===== config.mk =====
export PLATFORM = asap7
export DESIGN_NAME = uart_tx_fifo_feeder
export DESIGN_NICKNAME = d
export VERILOG_FILES = /design/src/rtl/uart_tx_fifo_feeder.sv
export SDC_FILE = /design/constraint.sdc
export NUM_CORES = 1
export LEC_CHECK = 0
export BUFFER_PORTS_ARGS = -buffer_cell BUFx3_ASAP7_75t_R
export CORE_ASPECT_RATIO = 0.8
export CORE_MARGIN = 0.75
export CORE_UTILIZATION = 50
export CORNER = WC
export CTS_BUF_LIST = BUFx8_ASAP7_75t_R
export DETAILED_ROUTE_END_ITERATION = 8
export HOLD_SLACK_MARGIN = 12.0
export PLACE_DENSITY = 0.7
export SYNTH_ARGS = -nofsm -noshare
export SYNTH_HDL_FRONTEND = slang
export SYNTH_SLANG_ARGS = --single-unit

===== constraint.sdc =====
# times in ps, capacitances in fF
create_clock -name CLK -period 470 [get_ports CLK]
set_input_delay 117.5 -clock CLK [delete_from_list [all_inputs] [get_ports CLK]]
set_output_delay 117.5 -clock CLK [all_outputs]
set_load 1 [all_outputs]

===== src/rtl/uart_tx_fifo_feeder.sv =====
// uart_tx_fifo_feeder
//   Buffers producer bytes in a DEPTH-entry synchronous FIFO. Bytes are handed one at a
//   time to the UART TX frame controller, and the feeder waits for each frame to finish
//   before it sends the next byte.
// Ports:
//   CLK, RST    clock (rising edge), asynchronous active-low reset
//   WR_DATA     producer byte
//   WR_EN       producer write strobe
//   FULL        FIFO holds DEPTH entries (registered)
//   EMPTY       FIFO holds no entries (registered)
//   COUNT       FIFO occupancy (registered)
//   OVF_ERR     1-cycle pulse: a write was dropped because the FIFO was full
//   TMO_ERR     1-cycle pulse: TX busy never rose after a launch
//   P_DATA      byte presented to the TX, held until the next launch
//   Data_valid  1-cycle launch strobe to the TX
//   busy        TX busy flag
module uart_tx_fifo_feeder #(
    parameter int unsigned DATA_WIDTH   = 8,
    parameter int unsigned DEPTH        = 8,
    parameter int unsigned BUSY_TIMEOUT = 15
) (
    input  logic                      CLK,
    input  logic                      RST,
    input  logic [DATA_WIDTH-1:0]     WR_DATA,
    input  logic                      WR_EN,
    output logic                      FULL,
    output logic                      EMPTY,
    output logic [$clog2(DEPTH):0]    COUNT,
    output logic                      OVF_ERR,
    output logic                      TMO_ERR,
    output logic [DATA_WIDTH-1:0]     P_DATA,
    output logic                      Data_valid,
    input  logic                      busy
);

    localparam int unsigned PtrW = $clog2(DEPTH);
    localparam int unsigned CntW = PtrW + 1;
    localparam int unsigned TmoW = $clog2(BUSY_TIMEOUT + 1);
    localparam logic [CntW-1:0] FullCnt = CntW'(DEPTH);
    localparam logic [TmoW-1:0] TmoLast = TmoW'(BUSY_TIMEOUT - 1);

    typedef enum logic [1:0] {
        StIdle,
        StLaunch,
        StWaitBusy,
        StWaitDone
    } state_e;

    state_e                state_q, state_d;
    logic [TmoW-1:0]       tmo_cnt_q, tmo_cnt_d;
    logic                  tmo_d;
    logic                  load_pdata;

    logic [DATA_WIDTH-1:0] mem [DEPTH];
    logic [PtrW-1:0]       wr_ptr_q, rd_ptr_q;
    logic [CntW-1:0]       count_q, count_d;
    logic                  full_q, empty_q;
    logic                  ovf_q, tmo_q;
    logic [DATA_WIDTH-1:0] p_data_q;
    logic                  wr_accept;
    logic                  pop;

    // A write while full is dropped even if a pop frees a slot in the same cycle.
    assign wr_accept = WR_EN && !full_q;
    // The launched byte leaves the FIFO at the end of the launch cycle.
    assign pop       = (state_q == StLaunch);

    always_comb begin
        count_d = count_q;
        if (wr_accept && !pop) begin
            count_d = count_q + 1'b1;
        end else if (!wr_accept && pop) begin
            count_d = count_q - 1'b1;
        end
    end

    // Storage carries no reset: entries are meaningless once the pointers are cleared.
    always_ff @(posedge CLK) begin
        if (wr_accept) begin
            mem[wr_ptr_q] <= WR_DATA;
        end
    end

    always_ff @(posedge CLK or negedge RST) begin
        if (!RST) begin
            wr_ptr_q <= '0;
            rd_ptr_q <= '0;
            count_q  <= '0;
            full_q   <= 1'b0;
            empty_q  <= 1'b1;
            ovf_q    <= 1'b0;
        end else begin
            if (wr_accept) begin
                wr_ptr_q <= wr_ptr_q + 1'b1;
            end
            if (pop) begin
                rd_ptr_q <= rd_ptr_q + 1'b1;
            end
            count_q <= count_d;
            full_q  <= (count_d == FullCnt);
            empty_q <= (count_d == '0);
            ovf_q   <= WR_EN && full_q;
        end
    end

    always_comb begin
        state_d    = state_q;
        tmo_cnt_d  = tmo_cnt_q;
        tmo_d      = 1'b0;
        load_pdata = 1'b0;
        unique case (state_q)
            StIdle: begin
                // Busy high here belongs to someone else's frame; hold off until it clears.
                if (!empty_q && !busy) begin
                    state_d    = StLaunch;
                    load_pdata = 1'b1;
                end
            end
            StLaunch: begin
                state_d   = StWaitBusy;
                tmo_cnt_d = '0;
            end
            StWaitBusy: begin
                // The TX keeps busy low through its start-bit state, so low is not "done".
                if (busy) begin
                    state_d = StWaitDone;
                end else if (tmo_cnt_q == TmoLast) begin
                    state_d = StIdle;
                    tmo_d   = 1'b1;
                end else begin
                    tmo_cnt_d = tmo_cnt_q + 1'b1;
                end
            end
            StWaitDone: begin
                if (!busy) begin
                    state_d = StIdle;
                end
            end
            default: state_d = StIdle;
        endcase
    end

    always_ff @(posedge CLK or negedge RST) begin
        if (!RST) begin
            state_q   <= StIdle;
            tmo_cnt_q <= '0;
            tmo_q     <= 1'b0;
            p_data_q  <= '0;
        end else begin
            state_q   <= state_d;
            tmo_cnt_q <= tmo_cnt_d;
            tmo_q     <= tmo_d;
            if (load_pdata) begin
                p_data_q <= mem[rd_ptr_q];
            end
        end
    end

    assign FULL       = full_q;
    assign EMPTY      = empty_q;
    assign COUNT      = count_q;
    assign OVF_ERR    = ovf_q;
    assign TMO_ERR    = tmo_q;
    assign P_DATA     = p_data_q;
    assign Data_valid = (state_q == StLaunch);

endmodule


===== asap7_excerpts/config.mk =====
# Excerpt of asap7/config.mk
# A value set with ?= is a default, which the design's own settings replace.
export DONT_USE_CELLS          = *x1p*_ASAP7* *xp*_ASAP7*
export DONT_USE_CELLS          += SDF* ICG*
export PLACE_DENSITY ?= 0.60
export MIN_ROUTING_LAYER       ?= M2
export MIN_CLK_ROUTING_LAYER   ?= M4
export MAX_ROUTING_LAYER       ?= M7

===== asap7_excerpts/tech.lef =====
# Excerpt of asap7/lef/asap7_tech_1x_201209.lef
LAYER M1
  TYPE ROUTING ;
  DIRECTION VERTICAL ;
  PITCH 0.036 ;
  WIDTH 0.018 ;
END M1
LAYER M2
  TYPE ROUTING ;
  DIRECTION HORIZONTAL ;
  WIDTH 0.018 ;
  PITCH 0.045 0.036 ;
END M2
LAYER M3
  TYPE ROUTING ;
  DIRECTION VERTICAL ;
  PITCH 0.036 ;
  WIDTH 0.018 ;
END M3
LAYER M4
  TYPE ROUTING ;
  DIRECTION HORIZONTAL ;
  PITCH 0.048 ;
  WIDTH 0.024 ;
END M4
LAYER M5
  TYPE ROUTING ;
  DIRECTION VERTICAL ;
  PITCH 0.048 ;
  WIDTH 0.024 ;
END M5
LAYER M6
  TYPE ROUTING ;
  DIRECTION HORIZONTAL ;
  PITCH 0.064 ;
  WIDTH 0.032 ;
END M6
LAYER M7
  TYPE ROUTING ;
  DIRECTION VERTICAL ;
  PITCH 0.064 ;
  WIDTH 0.032 ;
  TYPE ROUTING ;
  DIRECTION VERTICAL ;
END M7
# Excerpt of asap7/lef/asap7sc7p5t_28_R_1x_220121a.lef
SITE asap7sc7p5t
  CLASS CORE ;
  SIZE 0.054 BY 0.270 ;
END asap7sc7p5t

===== asap7_excerpts/setRC.tcl =====
# Excerpt of asap7/setRC.tcl
# Resistance in kohm and capacitance in fF, per um of wire. Final timing uses extracted values instead.
set_layer_rc -layer M2 -resistance 4.62311E-02 -capacitance 1.84542E-01
set_layer_rc -layer M3 -resistance 3.63251E-02 -capacitance 1.53955E-01
set_layer_rc -layer M4 -resistance 2.03083E-02 -capacitance 1.89434E-01
set_layer_rc -layer M5 -resistance 1.93005E-02 -capacitance 1.71593E-01
set_layer_rc -layer M6 -resistance 1.18619E-02 -capacitance 1.76146E-01
set_layer_rc -layer M7 -resistance 1.25311E-02 -capacitance 1.47030E-01
set_wire_rc -signal -resistance 3.23151E-02 -capacitance 1.73323E-01
set_wire_rc -clock -resistance 5.13971E-02 -capacitance 1.44549E-01

===== asap7_excerpts/cells.lib =====
/* An excerpt, not the whole library; the values are those that the flow read. It holds, for a
   selection of cell families, the type with the most total area after synthesis (run 1). It also
   covers part of the worst setup path after synthesis (run 1). Some of that path's arcs have their
   delay table, in full. All files have the units and conditions of the first. Everything else is
   left out. */
/* asap7/lib/NLDM/asap7sc7p5t_AO_RVT_SS_nldm_211120.lib.gz */
library (asap7sc7p5t_AO_RVT_SS_nldm_211120) {
  delay_model : table_lookup;
  capacitive_load_unit (1,ff);
  leakage_power_unit : "1pW";
  time_unit : "1ps";
  voltage_unit : "1V";
  input_threshold_pct_fall : 50;
  input_threshold_pct_rise : 50;
  nom_temperature : 100;
  nom_voltage : 0.63;
  output_threshold_pct_fall : 50;
  output_threshold_pct_rise : 50;
  slew_lower_threshold_pct_fall : 10;
  slew_lower_threshold_pct_rise : 10;
  slew_upper_threshold_pct_fall : 90;
  slew_upper_threshold_pct_rise : 90;
  operating_conditions (PVT_0P63V_100C) {
    process : 1;
    temperature : 100;
    voltage : 0.63;
  }
  cell (AO21x1_ASAP7_75t_R) {
    area : 0.08748;
    leakage_power () {
      value : 1595.57;
    }
    pin (Y) {
      direction : output;
      function : "(A1 * A2) + (B)";
    }
    pin (A1) {
      direction : input;
      capacitance : 0.514506;
    }
    pin (A2) {
      direction : input;
      capacitance : 0.528252;
    }
    pin (B) {
      direction : input;
      capacitance : 0.529141;
    }
  }
}
/* asap7/lib/NLDM/asap7sc7p5t_SEQ_RVT_SS_nldm_220123.lib */
library (asap7sc7p5t_SEQ_RVT_SS_nldm_220123) {
  lu_table_template (delay_template_7x7) {
    variable_1 : input_net_transition;
    variable_2 : total_output_net_capacitance;
  }
  cell (DFFASRHQNx1_ASAP7_75t_R) {
    area : 0.37908;
    pin (QN) {
      direction : output;
      function : "IQN";
      timing () {
        related_pin : "CLK";
        timing_sense : non_unate;
        timing_type : rising_edge;
        cell_rise (delay_template_7x7) {
          index_1 ("5, 10, 20, 40, 80, 160, 320");
          index_2 ("0.72, 1.44, 2.88, 5.76, 11.52, 23.04, 46.08");
          values ( \
            "75.4111, 83.5419, 97.0244, 119.339, 158.132, 232.379, 380.235", \
            "77.2531, 85.3986, 98.8772, 121.191, 159.987, 234.236, 382.081", \
            "80.9714, 89.1247, 102.605, 124.919, 163.711, 237.961, 385.814", \
            "87.9139, 96.0466, 109.524, 131.846, 170.7, 245.036, 392.446", \
            "98.813, 106.946, 120.426, 142.748, 181.592, 255.913, 403.476", \
            "114.235, 122.371, 135.837, 158.144, 196.988, 271.286, 418.959", \
            "135.732, 143.872, 157.338, 179.663, 218.5, 292.651, 440.443" \
          );
        }
      }
    }
    pin (CLK) {
      direction : input;
      capacitance : 0.433982;
    }
    pin (D) {
      direction : input;
      capacitance : 0.527811;
    }
    pin (RESETN) {
      direction : input;
      capacitance : 0.704025;
    }
    pin (SETN) {
      direction : input;
      capacitance : 1.02641;
    }
    ff (IQN,IQNN) {
      clear : "!SETN";
      clocked_on : "CLK";
      next_state : "!D";
      preset : "!RESETN";
    }
  }
  cell (DFFHQNx1_ASAP7_75t_R) {
    area : 0.2916;
    leakage_power () {
      value : 3148.24;
    }
    pin (QN) {
      direction : output;
      function : "IQN";
    }
    pin (CLK) {
      direction : input;
      capacitance : 0.446638;
    }
    pin (D) {
      direction : input;
      capacitance : 0.524726;
    }
    ff (IQN,IQNN) {
      clocked_on : "CLK";
      next_state : "!D";
    }
  }
}
/* asap7/lib/NLDM/asap7sc7p5t_SIMPLE_RVT_SS_nldm_211120.lib.gz */
library (asap7sc7p5t_SIMPLE_RVT_SS_nldm_211120) {
  lu_table_template (delay_template_7x7_x1) {
    variable_1 : input_net_transition;
    variable_2 : total_output_net_capacitance;
  }
  cell (NAND2x1_ASAP7_75t_R) {
    area : 0.08748;
    leakage_power () {
      value : 1019.9;
    }
    pin (Y) {
      direction : output;
      function : "(!A) + (!B)";
      timing () {
        related_pin : "B";
        timing_sense : negative_unate;
        timing_type : combinational;
        cell_rise (delay_template_7x7_x1) {
          index_1 ("5, 10, 20, 40, 80, 160, 320");
          index_2 ("0.72, 1.44, 2.88, 5.76, 11.52, 23.04, 46.08");
          values ( \
            "12.3744, 17.2705, 26.6898, 45.2205, 82.0822, 155.694, 302.851", \
            "13.9611, 18.9133, 28.3629, 46.9443, 83.8282, 157.491, 304.64", \
            "17.548, 22.3197, 31.8669, 50.5575, 87.4359, 161.049, 308.168", \
            "23.1055, 29.3877, 39.2225, 57.8283, 94.6082, 168.332, 315.63", \
            "30.7731, 39.3122, 52.6255, 72.7843, 109.539, 182.741, 330.503", \
            "41.2719, 53.0757, 71.5333, 99.1841, 140.36, 213.306, 360.3", \
            "56.4957, 71.9807, 96.7436, 134.789, 192.036, 275.345, 422.132" \
          );
        }
      }
    }
    pin (A) {
      direction : input;
      capacitance : 0.924899;
    }
    pin (B) {
      direction : input;
      capacitance : 0.924444;
    }
  }
  cell (NOR2x1_ASAP7_75t_R) {
    area : 0.08748;
    leakage_power () {
      value : 1352.53;
    }
    pin (Y) {
      direction : output;
      function : "(!A * !B)";
    }
    pin (A) {
      direction : input;
      capacitance : 0.940205;
    }
    pin (B) {
      direction : input;
      capacitance : 0.955654;
    }
  }
  cell (OR4x1_ASAP7_75t_R) {
    area : 0.10206;
    pin (Y) {
      direction : output;
      function : "(A) + (B) + (C) + (D)";
      timing () {
        related_pin : "B";
        timing_sense : positive_unate;
        timing_type : combinational;
        cell_fall (delay_template_7x7_x1) {
          index_1 ("5, 10, 20, 40, 80, 160, 320");
          index_2 ("0.72, 1.44, 2.88, 5.76, 11.52, 23.04, 46.08");
          values ( \
            "53.5933, 59.8954, 70.001, 86.7188, 116.28, 172.637, 284.142", \
            "54.46, 60.7786, 70.8689, 87.5914, 117.189, 173.514, 285.011", \
            "56.2461, 62.5703, 72.6589, 89.3761, 118.943, 175.312, 286.807", \
            "60.2463, 66.5584, 76.6712, 93.4106, 122.963, 179.326, 290.829", \
            "68.0551, 74.5163, 84.7357, 101.497, 131.176, 187.468, 298.966", \
            "79.5323, 86.1476, 96.8014, 114.194, 144.554, 201.183, 312.567", \
            "98.5122, 105.698, 116.668, 134.674, 165.344, 222.549, 334.694" \
          );
        }
      }
    }
    pin (A) {
      direction : input;
      capacitance : 0.553988;
    }
    pin (B) {
      direction : input;
      capacitance : 0.50988;
    }
    pin (C) {
      direction : input;
      capacitance : 0.505853;
    }
    pin (D) {
      direction : input;
      capacitance : 0.524946;
    }
  }
}

== Word level (Yosys, flattened, before mapping) ==
Memory sizes are Yosys's and may differ from the RTL's. A register that Yosys moved wholly into a read port is not among the register bits.
Index checks and enable logic that the tools add are counted.
Storage, ports and cells
  output and inout bits: 17
  memories kept: 1
  register bits after elaboration: 20
  bits of input ports: 12
  logic and storage cells: 58
  RAM bits: 64
Cells by class
  reductions and logical operators: 16
  $add $sub $neg: 5
  equality and inequality tests: 10
  muxes and demuxes: 17
Memories
  mem: depth 8, bits a word 8, read ports 1, clocked after Yosys merged registers in 1, wr ports 1, line 54  | logic [DATA_WIDTH-1:0] mem [DEPTH];
Operator list (number)
  $mux W4: 4
  $add A4 B1 Y4 const B: 2
  $eq A4 B4 Y1 const B: 2
  $mux W2: 4
  $ne A2 B2 Y1 const B: 4
  $pmux W2 S4: 1
  $pmux W4 S2: 1
  $mux W1: 7
  $add A3 B1 Y3 const B: 2
  $logic_not A1 Y1: 6
  $reduce_and A3 Y1: 2
  $logic_and A1 B1 Y1: 5
  $eq A2 B2 Y1 const B: 2
  $logic_not A4 Y1: 1
  $sub A4 B1 Y4 const B: 1
  $ne A3 B3 Y1 const B: 1
  $eq A2 B1 Y1 const B: 1
  $logic_not A2 Y1: 1
  $reduce_bool A2 Y1: 1

== Logic depth before layout (Yosys ltp) ==
Gate-level depths: netlist (run 1).
  depth after elaboration: 7
  gate-level depth with buffers: 7
  gate-level depth less buffers: 6

== Least setup slack after synthesis (run 1) ==
No wires, ideal clock.
  kind: reg2reg
  start point: reg wr_ptr_q[0]
  end point: mem mem[6][6]
  library setup time: 28.2 ps
  buffers on the path: 2
  arrival: 330.6 ps
  stages on the path, launching flop included: 7
  slack: 111.2 ps
  path through: DFFASRHQNx1 -> INVx1 -> OR4x1 -> BUFx3 -> BUFx4f -> NAND2x1 -> OA21x2
RTL lines
  start: declaration: line 55  | logic [PtrW-1:0] wr_ptr_q, rd_ptr_q;
  start signal: assignment: line 94  | wr_ptr_q <= wr_ptr_q + 1'b1;
  end: declaration: line 54
No word-level cell before the write port.

== Final worst setup path (run 1) ==
  start point: reg state_q[0]
  end point: out Data_valid
On the way
  word-level cells in the longest chain between the ends: 1
RTL lines
  start: declaration: line 49  | state_e state_q, state_d;
  start signal: assignment: line 145  | state_q <= StIdle;
  start signal: assignment: line 150  | state_q <= state_d;
  $eq A2 B1 Y1: line 165  | assign Data_valid = (state_q == StLaunch);
  end: declaration: line 32  | output logic Data_valid,
Every way passes these cells.

== Use of the excerpt's cells after synthesis (run 1) ==
Cells by type
  DFFHQNx1: number 64, total area 18.662 um2
  DFFASRHQNx1: number 28, total area 10.614 um2
  AO21x1: number 54, total area 4.724 um2
  NAND2x1: number 50, total area 4.374 um2
  NOR2x1: number 46, total area 4.024 um2
  OR4x1: number 3, total area 0.306 um2
  other types (26): number 208, total area 19.260 um2
  total: number 453, total area 61.965 um2

== Slew, load and delay along the worst setup path after synthesis (run 1) ==
No wires, ideal clock.
Launch
  kind: reg2reg
  clock arrival at the launching flip-flop: 0.0 ps
Arc by arc
  DFFASRHQNx1: pins CLK->QN, edges rise->rise, input transition 0.0 ps, load capacitance 4.03 fF, arc delay 104.0 ps, arrival at the output 104.0 ps
  INVx1: pins A->Y, edges rise->fall, input transition 77.6 ps, load capacitance 2.06 fF, arc delay 36.7 ps, arrival at the output 140.8 ps
  OR4x1: pins B->Y, edges fall->fall, input transition 39.0 ps, load capacitance 0.59 fF, arc delay 58.9 ps, arrival at the output 199.7 ps
  BUFx3: pins A->Y, edges fall->fall, input transition 22.1 ps, load capacitance 6.49 fF, arc delay 41.2 ps, arrival at the output 240.8 ps
  BUFx4f: pins A->Y, edges fall->fall, input transition 28.8 ps, load capacitance 6.19 fF, arc delay 39.7 ps, arrival at the output 280.5 ps
  NAND2x1: pins B->Y, edges fall->rise, input transition 22.8 ps, load capacitance 0.53 fF, arc delay 17.0 ps, arrival at the output 297.5 ps
  OA21x2: pins B->Y, edges rise->rise, input transition 26.2 ps, load capacitance 0.52 fF, arc delay 33.1 ps, arrival at the output 330.6 ps
End of the path
  arrival: 330.6 ps
  data required time: 441.8 ps
  slack: 111.2 ps

==> results.ini, run 1 <==
[power_and_ir_drop]
p_seq_share_pct = 43.9
power.internal_w = 0.0006235
max-vdd-ir-drop_uv = 3140
p_comb_share_pct = 42.6
p_leak_nw = 700.8
netSwitchingFraction_pct = 32.87
switching_power_w = 0.0003056
p_clk_share_pct = 13.5
powerDensity_nw_per_um2 = 13670

[placement]
dp_hpwl_um = 747.4
port_buffers = 28
gp_congestion = 0.5833
dp_cells = 567

[sta]
slew_violations = 0
tightest_slew_ps = 139.4
tns_ps = 0
clock.fmax_ghz = 2.265
hold_viol_final = 0
setup_viol = 0
fin_skew_ps = 5.285
rsz0062_at_grt = no
fin_crit_ps = 441.5
relSlewSlack_pct = 56.43
post-route-period-util_pct = 93.94

[cells_and_area]
final_core_util_pct = 56.34
diodes = 0
layout.cells.non_filler = 583
nets = 518
nFillCells = 618
drive_gt1_share_pct = 28.57
syn_to_final_growth_pct = 9.765

[global_route]
grt_max_degree = 29
grt-ovfl-total = 0
grt_pass1_wl_um = 1702
grt_usage_pct = 8.503
grt_pass1_vias = 3488

[floorplanning]
placementRows = 36
die_w_um = 13.95
start_util_pct = 51.33
die_h_um = 11.46
dieArea_um2 = 159.8
ios = 29
core_um2 = 120.7

[clocking]
cts_setup_buffers = 0
cts_buffers = 9
clock_sinks = 92
cts-hold-fix-buffers = 0
clk_pin_slew_ps = 25
cts_tree = built
worstSkewPairLatency_ps = 79
clockBufferDepth = 2
htreeDepth = 3
cts_resized = 0
root_buffer = BUFx8

[synth]
ys_top_cells_by_area = DFFHQNx1 30%, DFFASRHQNx1 17%, AO21x1 7.6%
synth.most_common_cell = DFFHQNx1
ys_ff_latch = 92
yosysWarningCount = 1
synthFlopType = DFFHQNx1
syn_avg_cell_area_um2 = 0.1368
yosys.area.top_type = DFFHQNx1
ys_seq_area_share_pct = 47.25
synth.top_cell.area_share_pct = 30.12
yosys-top-cells-count = 64 x DFFHQNx1, 56 x INVx1, 54 x AO21x1
synth.distinct_cells = 32
synthArstFlopShare_pct = 30.43
syn_area_um2 = 61.97
syn_inst = 453

[critical_path]
cp_cell_sequence = INVx2, NAND2x2, INVx3, BUFx3
cp.arrival_ps = 324
path_max_fanout = 6
path_class = reg -> out
critPathSlowestCell = DFFASRHQNx1
cp_top_family = flip-flops
cp_num_buf_inv = 3
cpPeakStageDelay_ps = 115
required_ps = 353
end_kind = primary output
startpoint_type = flip-flop

[route]
routed_via_density = 6.708
routed_wl_um = 1076
drt-wirelength-per-cell_um = 1.846
num_vias = 3911
drt_iter0_markers = 91
antenna_left = 0
drc = 0
first_pass_iters = 4

[hold_path]
hold_path.class = in -> async

[run_status]
status = complete, no violations

[flow_run]
max_cap_viol_count = 0

## cell type report
type                    count  area [um2]  share of cell area [%]
repair buffers             39       3.426                   5.038
inverters                  59       2.639                   3.880
multi-input cells         277       27.09                   39.83
clock inverters             5      0.3353                  0.4930
tie cells                  28       1.225                   1.801
well taps                  72       2.100                   3.087
clock buffers              11       1.925                   2.830
flip-flops and latches     92       29.28                   43.04
## power by group through the flow
stage	sequential, W	combinational (W)	clock (W)
after CTS	0.000408	0.000397	0.000127
final	0.000408	0.000396	0.000125
after global routing	0.000414	0.000418	0.000133
after global placement	0.000413	0.000391	0
after floorplan	0.000406	0.000358	0
after detailed placement	0.000414	0.000396	0
## metrics by stage
stage	setup WS (ps)	area (um2)	hold WS (ps)	total power (W)
2_1_floorplan	111.2	63.15	74.66	0.0007641
3_3_place_gp	75.92	65.76	88.21	0.0008037
3_5_place_dp	67.72	65.76	87.90	0.0008091
4_1_cts	27.07	68.02	56.10	0.0009327
5_1_grt	11.17	68.02	54.41	0.0009646
6_report	28.46	68.02	53.81	0.0009299
## path summary, 6_finish.rpt
path / from / to / slack, ps / depth (start not counted)
max: state_q[0] / Data_valid / 28 / 4
min: RST / COUNT[3] / 54 / 1
max reg2reg: wr_ptr_q[0] / mem[7][2] / 71 / 4
min reg2reg: tmo_cnt_q[3] / tmo_cnt_q[3] / 89 / 1
max in group asynchronous: RST / EMPTY / 343 / 1
min in group CLK: WR_EN / OVF_ERR / 72 / 2
## kinds of logic after synthesis
family          Yosys count  share of synthesized area [%]
compound gates          127                          20.61
flops                    92                          47.25
xor+xnor                 10                          2.588
buf+inv                  83                          8.965
other cells               1                        0.07059
simple gates            140                          20.52
## placed cells by master, fill, tap and decap left out, types with 3 or more instances in the layout
cell         Yosys  routed
OA21x2          34      34
BUFx8            0      11
OR3x1            6       6
AO21x1          54      54
DFFHQNx1        64      64
BUFx2            4       3
XNOR2x2         10      10
DFFASRHQNx1     28      28
OR5x1            8       8
NOR2x1          46      46
OAI21x1          3       3
TIEHIx1          1      28
OA211x2         32      32
OR4x1            3       3
BUFx3            6      34
INVx1           56      57
AND2x2           8       8
AND4x1           3       3
NAND2x1         50      50
AND3x1          11      11
INVx2            2       3
INVx3            1       3
## metal layers
layer  wire, um  vias up  track usage, %  part of all wire (%)
M7            0        -               0                     0
M6            0        0               0                     0
M5           22        0           1.840                   2.0
M4           86       26           2.999                   8.0
M3          498      180           15.85                    46
M2          468     2131           21.15                    43
M1            -     1574               -                     -
## flip-flops by register name (all words and copies together) (netlist names)
name / count
tmo_cnt_q: 4
TMO_ERR: 1
wr_ptr_q: 3
FULL: 1
P_DATA: 8
rd_ptr_q: 3
state_q: 2
mem: 64
EMPTY: 1
COUNT: 4
OVF_ERR: 1
## worst reg2reg max path, stage by stage (launching register included)
cell and delay, ps:
DFFASRHQNx1 124, INVx1 48, AND3x1 98, NAND2x1 69, OA21x2 55
(Power assumes the default switching activity.)
==> run 2: changes to the inputs <==
--- a/config.mk
+++ b/config.mk
@@ -5,15 +5,15 @@
 export SDC_FILE = /design/constraint.sdc
 export NUM_CORES = 1
 export LEC_CHECK = 0
+export ABC_AREA = 1
 export BUFFER_PORTS_ARGS = -buffer_cell BUFx3_ASAP7_75t_R
 export CORE_ASPECT_RATIO = 0.8
 export CORE_MARGIN = 0.75
-export CORE_UTILIZATION = 50
+export CORE_UTILIZATION = 35
 export CORNER = WC
 export CTS_BUF_LIST = BUFx8_ASAP7_75t_R
 export DETAILED_ROUTE_END_ITERATION = 8
 export HOLD_SLACK_MARGIN = 12.0
-export PLACE_DENSITY = 0.7
 export SYNTH_ARGS = -nofsm -noshare
 export SYNTH_HDL_FRONTEND = slang
 export SYNTH_SLANG_ARGS = --single-unit
==> run 2 against run 1 <==
Critical path depth fell by 1. Via count grew 3.2%. Non-clock buffer count grew 1. Combinational power rose by 11%. Worst hold slack better by 0.79 ps. Maximum frequency down 0.85%. Utilization down 16 points. Global-route usage is 2.0 points lower. Clock-buffer cell count fell by 2. Routed wire length increased by 6.7%. Synthesized cell count rose by 6.8%. Sequential share of layout area down 2.4 points. Largest power group is now combinational cells.
==> results.ini, run 2 <==
[sta]
relSlewSlack_pct = 41.24
setup_viol = 0
fin_skew_ps = 4.456
hold_viol_final = 0
post-route-period-util_pct = 94.75
fin_crit_ps = 445.3
slew_violations = 0
rsz0062_at_grt = no
tns_ps = 0
tightest_slew_ps = 188.0
clock.fmax_ghz = 2.246
hold_ws_ps = 54.60

[route]
drc = 0
routed_via_density = 6.376
wl_m4_um = 78
antenna_left = 0
first_pass_iters = 3
wl_m3_um = 548
wl_m2_um = 505
num_vias = 4036
routed_wl_um = 1148
drt_iter0_markers = 92
drt-wirelength-per-cell_um = 1.814

[power_and_ir_drop]
max-vdd-ir-drop_uv = 3847
powerDensity_nw_per_um2 = 13250
totalPowerFinal_w = 0.0009539
p_leak_nw = 708.3

[critical_path]
startpoint_type = flip-flop
path_max_fanout = 7
path_class = reg -> out
required_ps = 353
cp.arrival_ps = 328
end_kind = primary output

[global_route]
grt_pass1_wl_um = 1845
grt-ovfl-total = 0
grt_max_degree = 29
grt_pass1_vias = 3770
grt_usage_pct = 6.532

[flow_run]
max_cap_viol_count = 0

[synth]
syn_inst = 484
ys_top_cells_by_area = DFFHQNx1 29%, DFFASRHQNx1 16%, AO21x1 12%
syn_area_um2 = 64.50
synth.top_cell.area_share_pct = 28.93
synthArstFlopShare_pct = 30.43
yosysWarningCount = 1
synth.most_common_cell = AO21x1
ys_seq_area_share_pct = 45.39
yosys-top-cells-count = 90 x AO21x1, 66 x NOR2x1, 65 x INVx1
synthFlopType = DFFHQNx1
synth.distinct_cells = 27
yosys.area.top_type = DFFHQNx1
ys_ff_latch = 92
syn_avg_cell_area_um2 = 0.1333

[cells_and_area]
nets = 552
final_common_cell = AO21x1
diodes = 0
layout_common_cells = 90 x AO21x1, 66 x INVx1, 66 x NOR2x1, 64 x DFFHQNx1, 41 x NAND2x1
drive_gt1_share_pct = 20.00
largest_reg_flops = 64
top_register = mem
syn_to_final_growth_pct = 11.62

[clocking]
worstSkewPairLatency_ps = 79
cts_tree = built
clk_pin_slew_ps = 28
cts-hold-fix-buffers = 0
cts_setup_buffers = 0
root_buffer = BUFx8
clockBufferDepth = 2
htreeDepth = 3
cts_resized = 0
cts_buffers = 9
clock_sinks = 92

[floorplanning]
ios = 29
die_w_um = 16.68
die_h_um = 13.64
placementRows = 44
core_um2 = 179.6
start_util_pct = 35.91
dieArea_um2 = 227.5

[placement]
dp_hpwl_um = 820.3
port_buffers = 28
gp_congestion = 0.5343

[hold_path]
hold_path.class = in -> async

[run_status]
status = complete, no violations

## run 2: path summary, 6_finish.rpt
path                                   start  slack, ps            to  cells after the start
worst max-delay path              state_q[1]         25    Data_valid                      3
worst min-delay path                     RST         55     P_DATA[5]                      1
worst max register to register    state_q[0]         61  tmo_cnt_q[3]                      7
worst min register to register  tmo_cnt_q[3]         83  tmo_cnt_q[3]                      1
max in group asynchronous                RST        330         EMPTY                      1
min in group CLK                       WR_EN         70       OVF_ERR                      2
## run 2: cell type report
cell class                 count  area [um2]
fill                         841       107.6
clock buffer                   9       1.575
inverter                      69       3.106
clock inverter                 7      0.5540
tap                           88       2.566
multi-input combinational    300       30.27
tie                           28       1.225
sequential                    92       29.28
timing repair buffer          40       3.426
## run 2: worst max-delay path, stage by stage (launching register included)
cell and delay, ps:
DFFASRHQNx1 136, INVx4 31, NOR2x2 39, BUFx3 43
## run 2: per-layer routing
metal	part of all wire, %	vias up	global-route usage, %
M4	6.8	20	2.473
M2	44	2231	15.17
M7	0	-	0
M6	0	0	0
M5	1.3	0	1.226
M1	-	1637	-
M3	48	148	12.82
## run 2: stage by stage
stage	cell area [um2]	utilization (%)	std cells	setup slack [ps]
global placement	69.87	38.90	617	52.82
finish	72.00	40.08	633	24.68
CTS	72.00	40.08	633	22.39
detailed placement	69.87	38.90	617	50.24
floorplan	65.68	-	511	76.53
global route	72.00	40.08	633	12.93
## run 2: cell families (layout without fill, tap and decap cells)
logic type                Yosys count  in the layout  share of synthesized area, %
AOI/OAI and AO/OA                 147            147                         23.55
xor gates and xnor gates           10             10                         2.486
buffers and inverters              91            125                         7.618
DFF                                92             92                         45.39
other                               1             28                       0.06781
and+or+nand+nor                   143            143                         20.89
## run 2: where the power goes
part / leakage (nW) / switching [W] / internal, W
Combinational: 408 / 0.000225 / 0.000212
Sequential: 262 / 0.0000612 / 0.000332
Clock: 38.2 / 0.0000655 / 0.0000562
==> run 3: changes to the inputs <==
--- a/config.mk
+++ b/config.mk
@@ -14,6 +14,7 @@
 export CTS_BUF_LIST = BUFx8_ASAP7_75t_R
 export DETAILED_ROUTE_END_ITERATION = 8
 export HOLD_SLACK_MARGIN = 12.0
+export PLACE_DENSITY_LB_ADDON = 0.3
 export SYNTH_ARGS = -nofsm -noshare
 export SYNTH_HDL_FRONTEND = slang
 export SYNTH_SLANG_ARGS = --single-unit
==> run 3 against run 2 <==
Sequential cell count unchanged. Clock power is essentially flat. Total power is 0.57% higher. Clock-buffer cell count up 1. Combinational power barely moved. Non-clock buffer count grew 3. Global-route usage grew 0.076 points.
==> results.ini, run 3 (synthesized netlist as in run 2, its figures left out) <==
[run_status]
status = complete, no violations

[sta]
post-route-period-util_pct = 94.38
clock.fmax_ghz = 2.254
setup_viol = 0
fin_crit_ps = 443.6
tightest_slew_ps = 187.9
setup_ws_ps = 26.40
fin_skew_ps = 4.424
slew_violations = 0
rsz0062_at_grt = no
tns_ps = 0
hold_viol_final = 0
relSlewSlack_pct = 41.27

[floorplanning]
ios = 29
dieArea_um2 = 227.5
placementRows = 44
die_w_um = 16.68
start_util_pct = 35.91
core_um2 = 179.6
die_h_um = 13.64

[critical_path]
cp_cell_sequence = INVx4, NOR2x2, BUFx3
cp_top_family = flip-flops
path_max_fanout = 7
path_class = reg -> out
cp_num_buf_inv = 2
cp.arrival_ps = 326
end_kind = primary output
cpPeakStageDelay_ps = 135
critPathSlowestCell = DFFASRHQNx1
required_ps = 353
startpoint_type = flip-flop

[clocking]
htreeDepth = 3
clock_sinks = 92
cts_buffers = 9
cts_tree = built
root_buffer = BUFx8
cts_resized = 0
worstSkewPairLatency_ps = 78
clk_pin_slew_ps = 26
clockBufferDepth = 2
cts_setup_buffers = 0
cts-hold-fix-buffers = 0

[power_and_ir_drop]
max-vdd-ir-drop_uv = 3685
p_leak_nw = 712.9
powerDensity_nw_per_um2 = 13270

[placement]
dp_hpwl_um = 836.8
dp_slack_ps = 58.49
port_buffers = 28
gp_congestion = 0.5215

[cells_and_area]
nFillCells = 844
final_common_cell = AO21x1
largest_reg_flops = 64
layout_common_cells = 90 x AO21x1, 66 x NOR2x1, 65 x INVx1, 64 x DFFHQNx1, 41 x NAND2x1
syn_to_final_growth_pct = 12.07
drive_gt1_share_pct = 20.62
top_register = mem
diodes = 0
nets = 555

[route]
first_pass_iters = 3
drt-wirelength-per-cell_um = 1.797
wl_m2_um = 523
antenna_left = 0
routed_via_density = 6.314
num_vias = 4016
drc = 0
wl_m4_um = 60
drt_iter0_markers = 77
wl_m3_um = 541
routed_wl_um = 1143

[global_route]
grt_max_degree = 29
grt_usage_pct = 6.609
grt_pass1_vias = 3872
grt_pass1_wl_um = 1881
grt-ovfl-total = 0

[hold_path]
hold_path.class = in -> async

[flow_run]
max_cap_viol_count = 0

run 3: cell count changes in the layout (fill, tap and decap cells not counted):
cell	previous run	this run
BUFx2	5	9
BUFx3	35	34
INVx2	4	5
INVx5	2	1
INVx1	66	65
BUFx8	9	10
run 3: path summary, 6_finish.rpt:
| path | startpoint | endpoint | slack, ps | cells after the start |
|---|---|---|---|---|
| setup / recovery | state_q[1] | Data_valid | 26 | 3 |
| hold / removal | RST | COUNT[2] | 57 | 1 |
| setup reg to reg | state_q[1] | FULL | 67 | 8 |
| hold reg to reg | tmo_cnt_q[3] | tmo_cnt_q[3] | 83 | 1 |
| max in group asynchronous | RST | EMPTY | 340 | 1 |
| min in group CLK | WR_EN | OVF_ERR | 71 | 2 |
run 3: report_power, final:
group	internal, W	leakage (nW)	switching [W]
logic	0.000214	411	0.000225
clock network	0.0000608	40.1	0.0000644
registers	0.000332	262	0.0000616
total	0.000607	713	0.000351
run 3: worst register-to-register path: cells and delay by family, from the launching register on:
kind	cells	stage delay, ps
flops	1	131
xor+xnor	1	57
buf+inv	1	31
simple gates	6	159
run 3: final cells by class:
cell class,instances,area [um2],area share (%)
tie,28,1.225,1.694
sequential,92,29.28,40.50
multi-input combinational,300,30.27,41.87
clock inverter,6,0.4666,0.6454
clock buffer,10,1.750,2.420
timing repair buffer,43,3.630,5.022
tap,88,2.566,3.550
inverter,69,3.106,4.296
run 3: per-layer routing:
metal | GRT usage (%) | share of wire, %
M2 | 15.62 | 46
M3 | 12.86 | 47
M4 | 2.163 | 5.2
M5 | 1.449 | 1.5
M6 | 0 | 0
M7 | 0 | 0
run 3: metrics by stage:
step	cell area, um2	hold WS [ps]	util [%]	total power (W)	cells
2_1_floorplan	65.68	74.66	-	0.0007720	511
4_1_cts	72.29	58.08	40.24	0.0009652	636
3_5_place_dp	70.07	84.07	39.01	0.0008415	620
6_report	72.29	57.47	40.24	0.0009593	636
5_1_grt	72.29	58.33	40.24	0.001000	636
3_3_place_gp	70.07	83.43	39.01	0.0008373	620
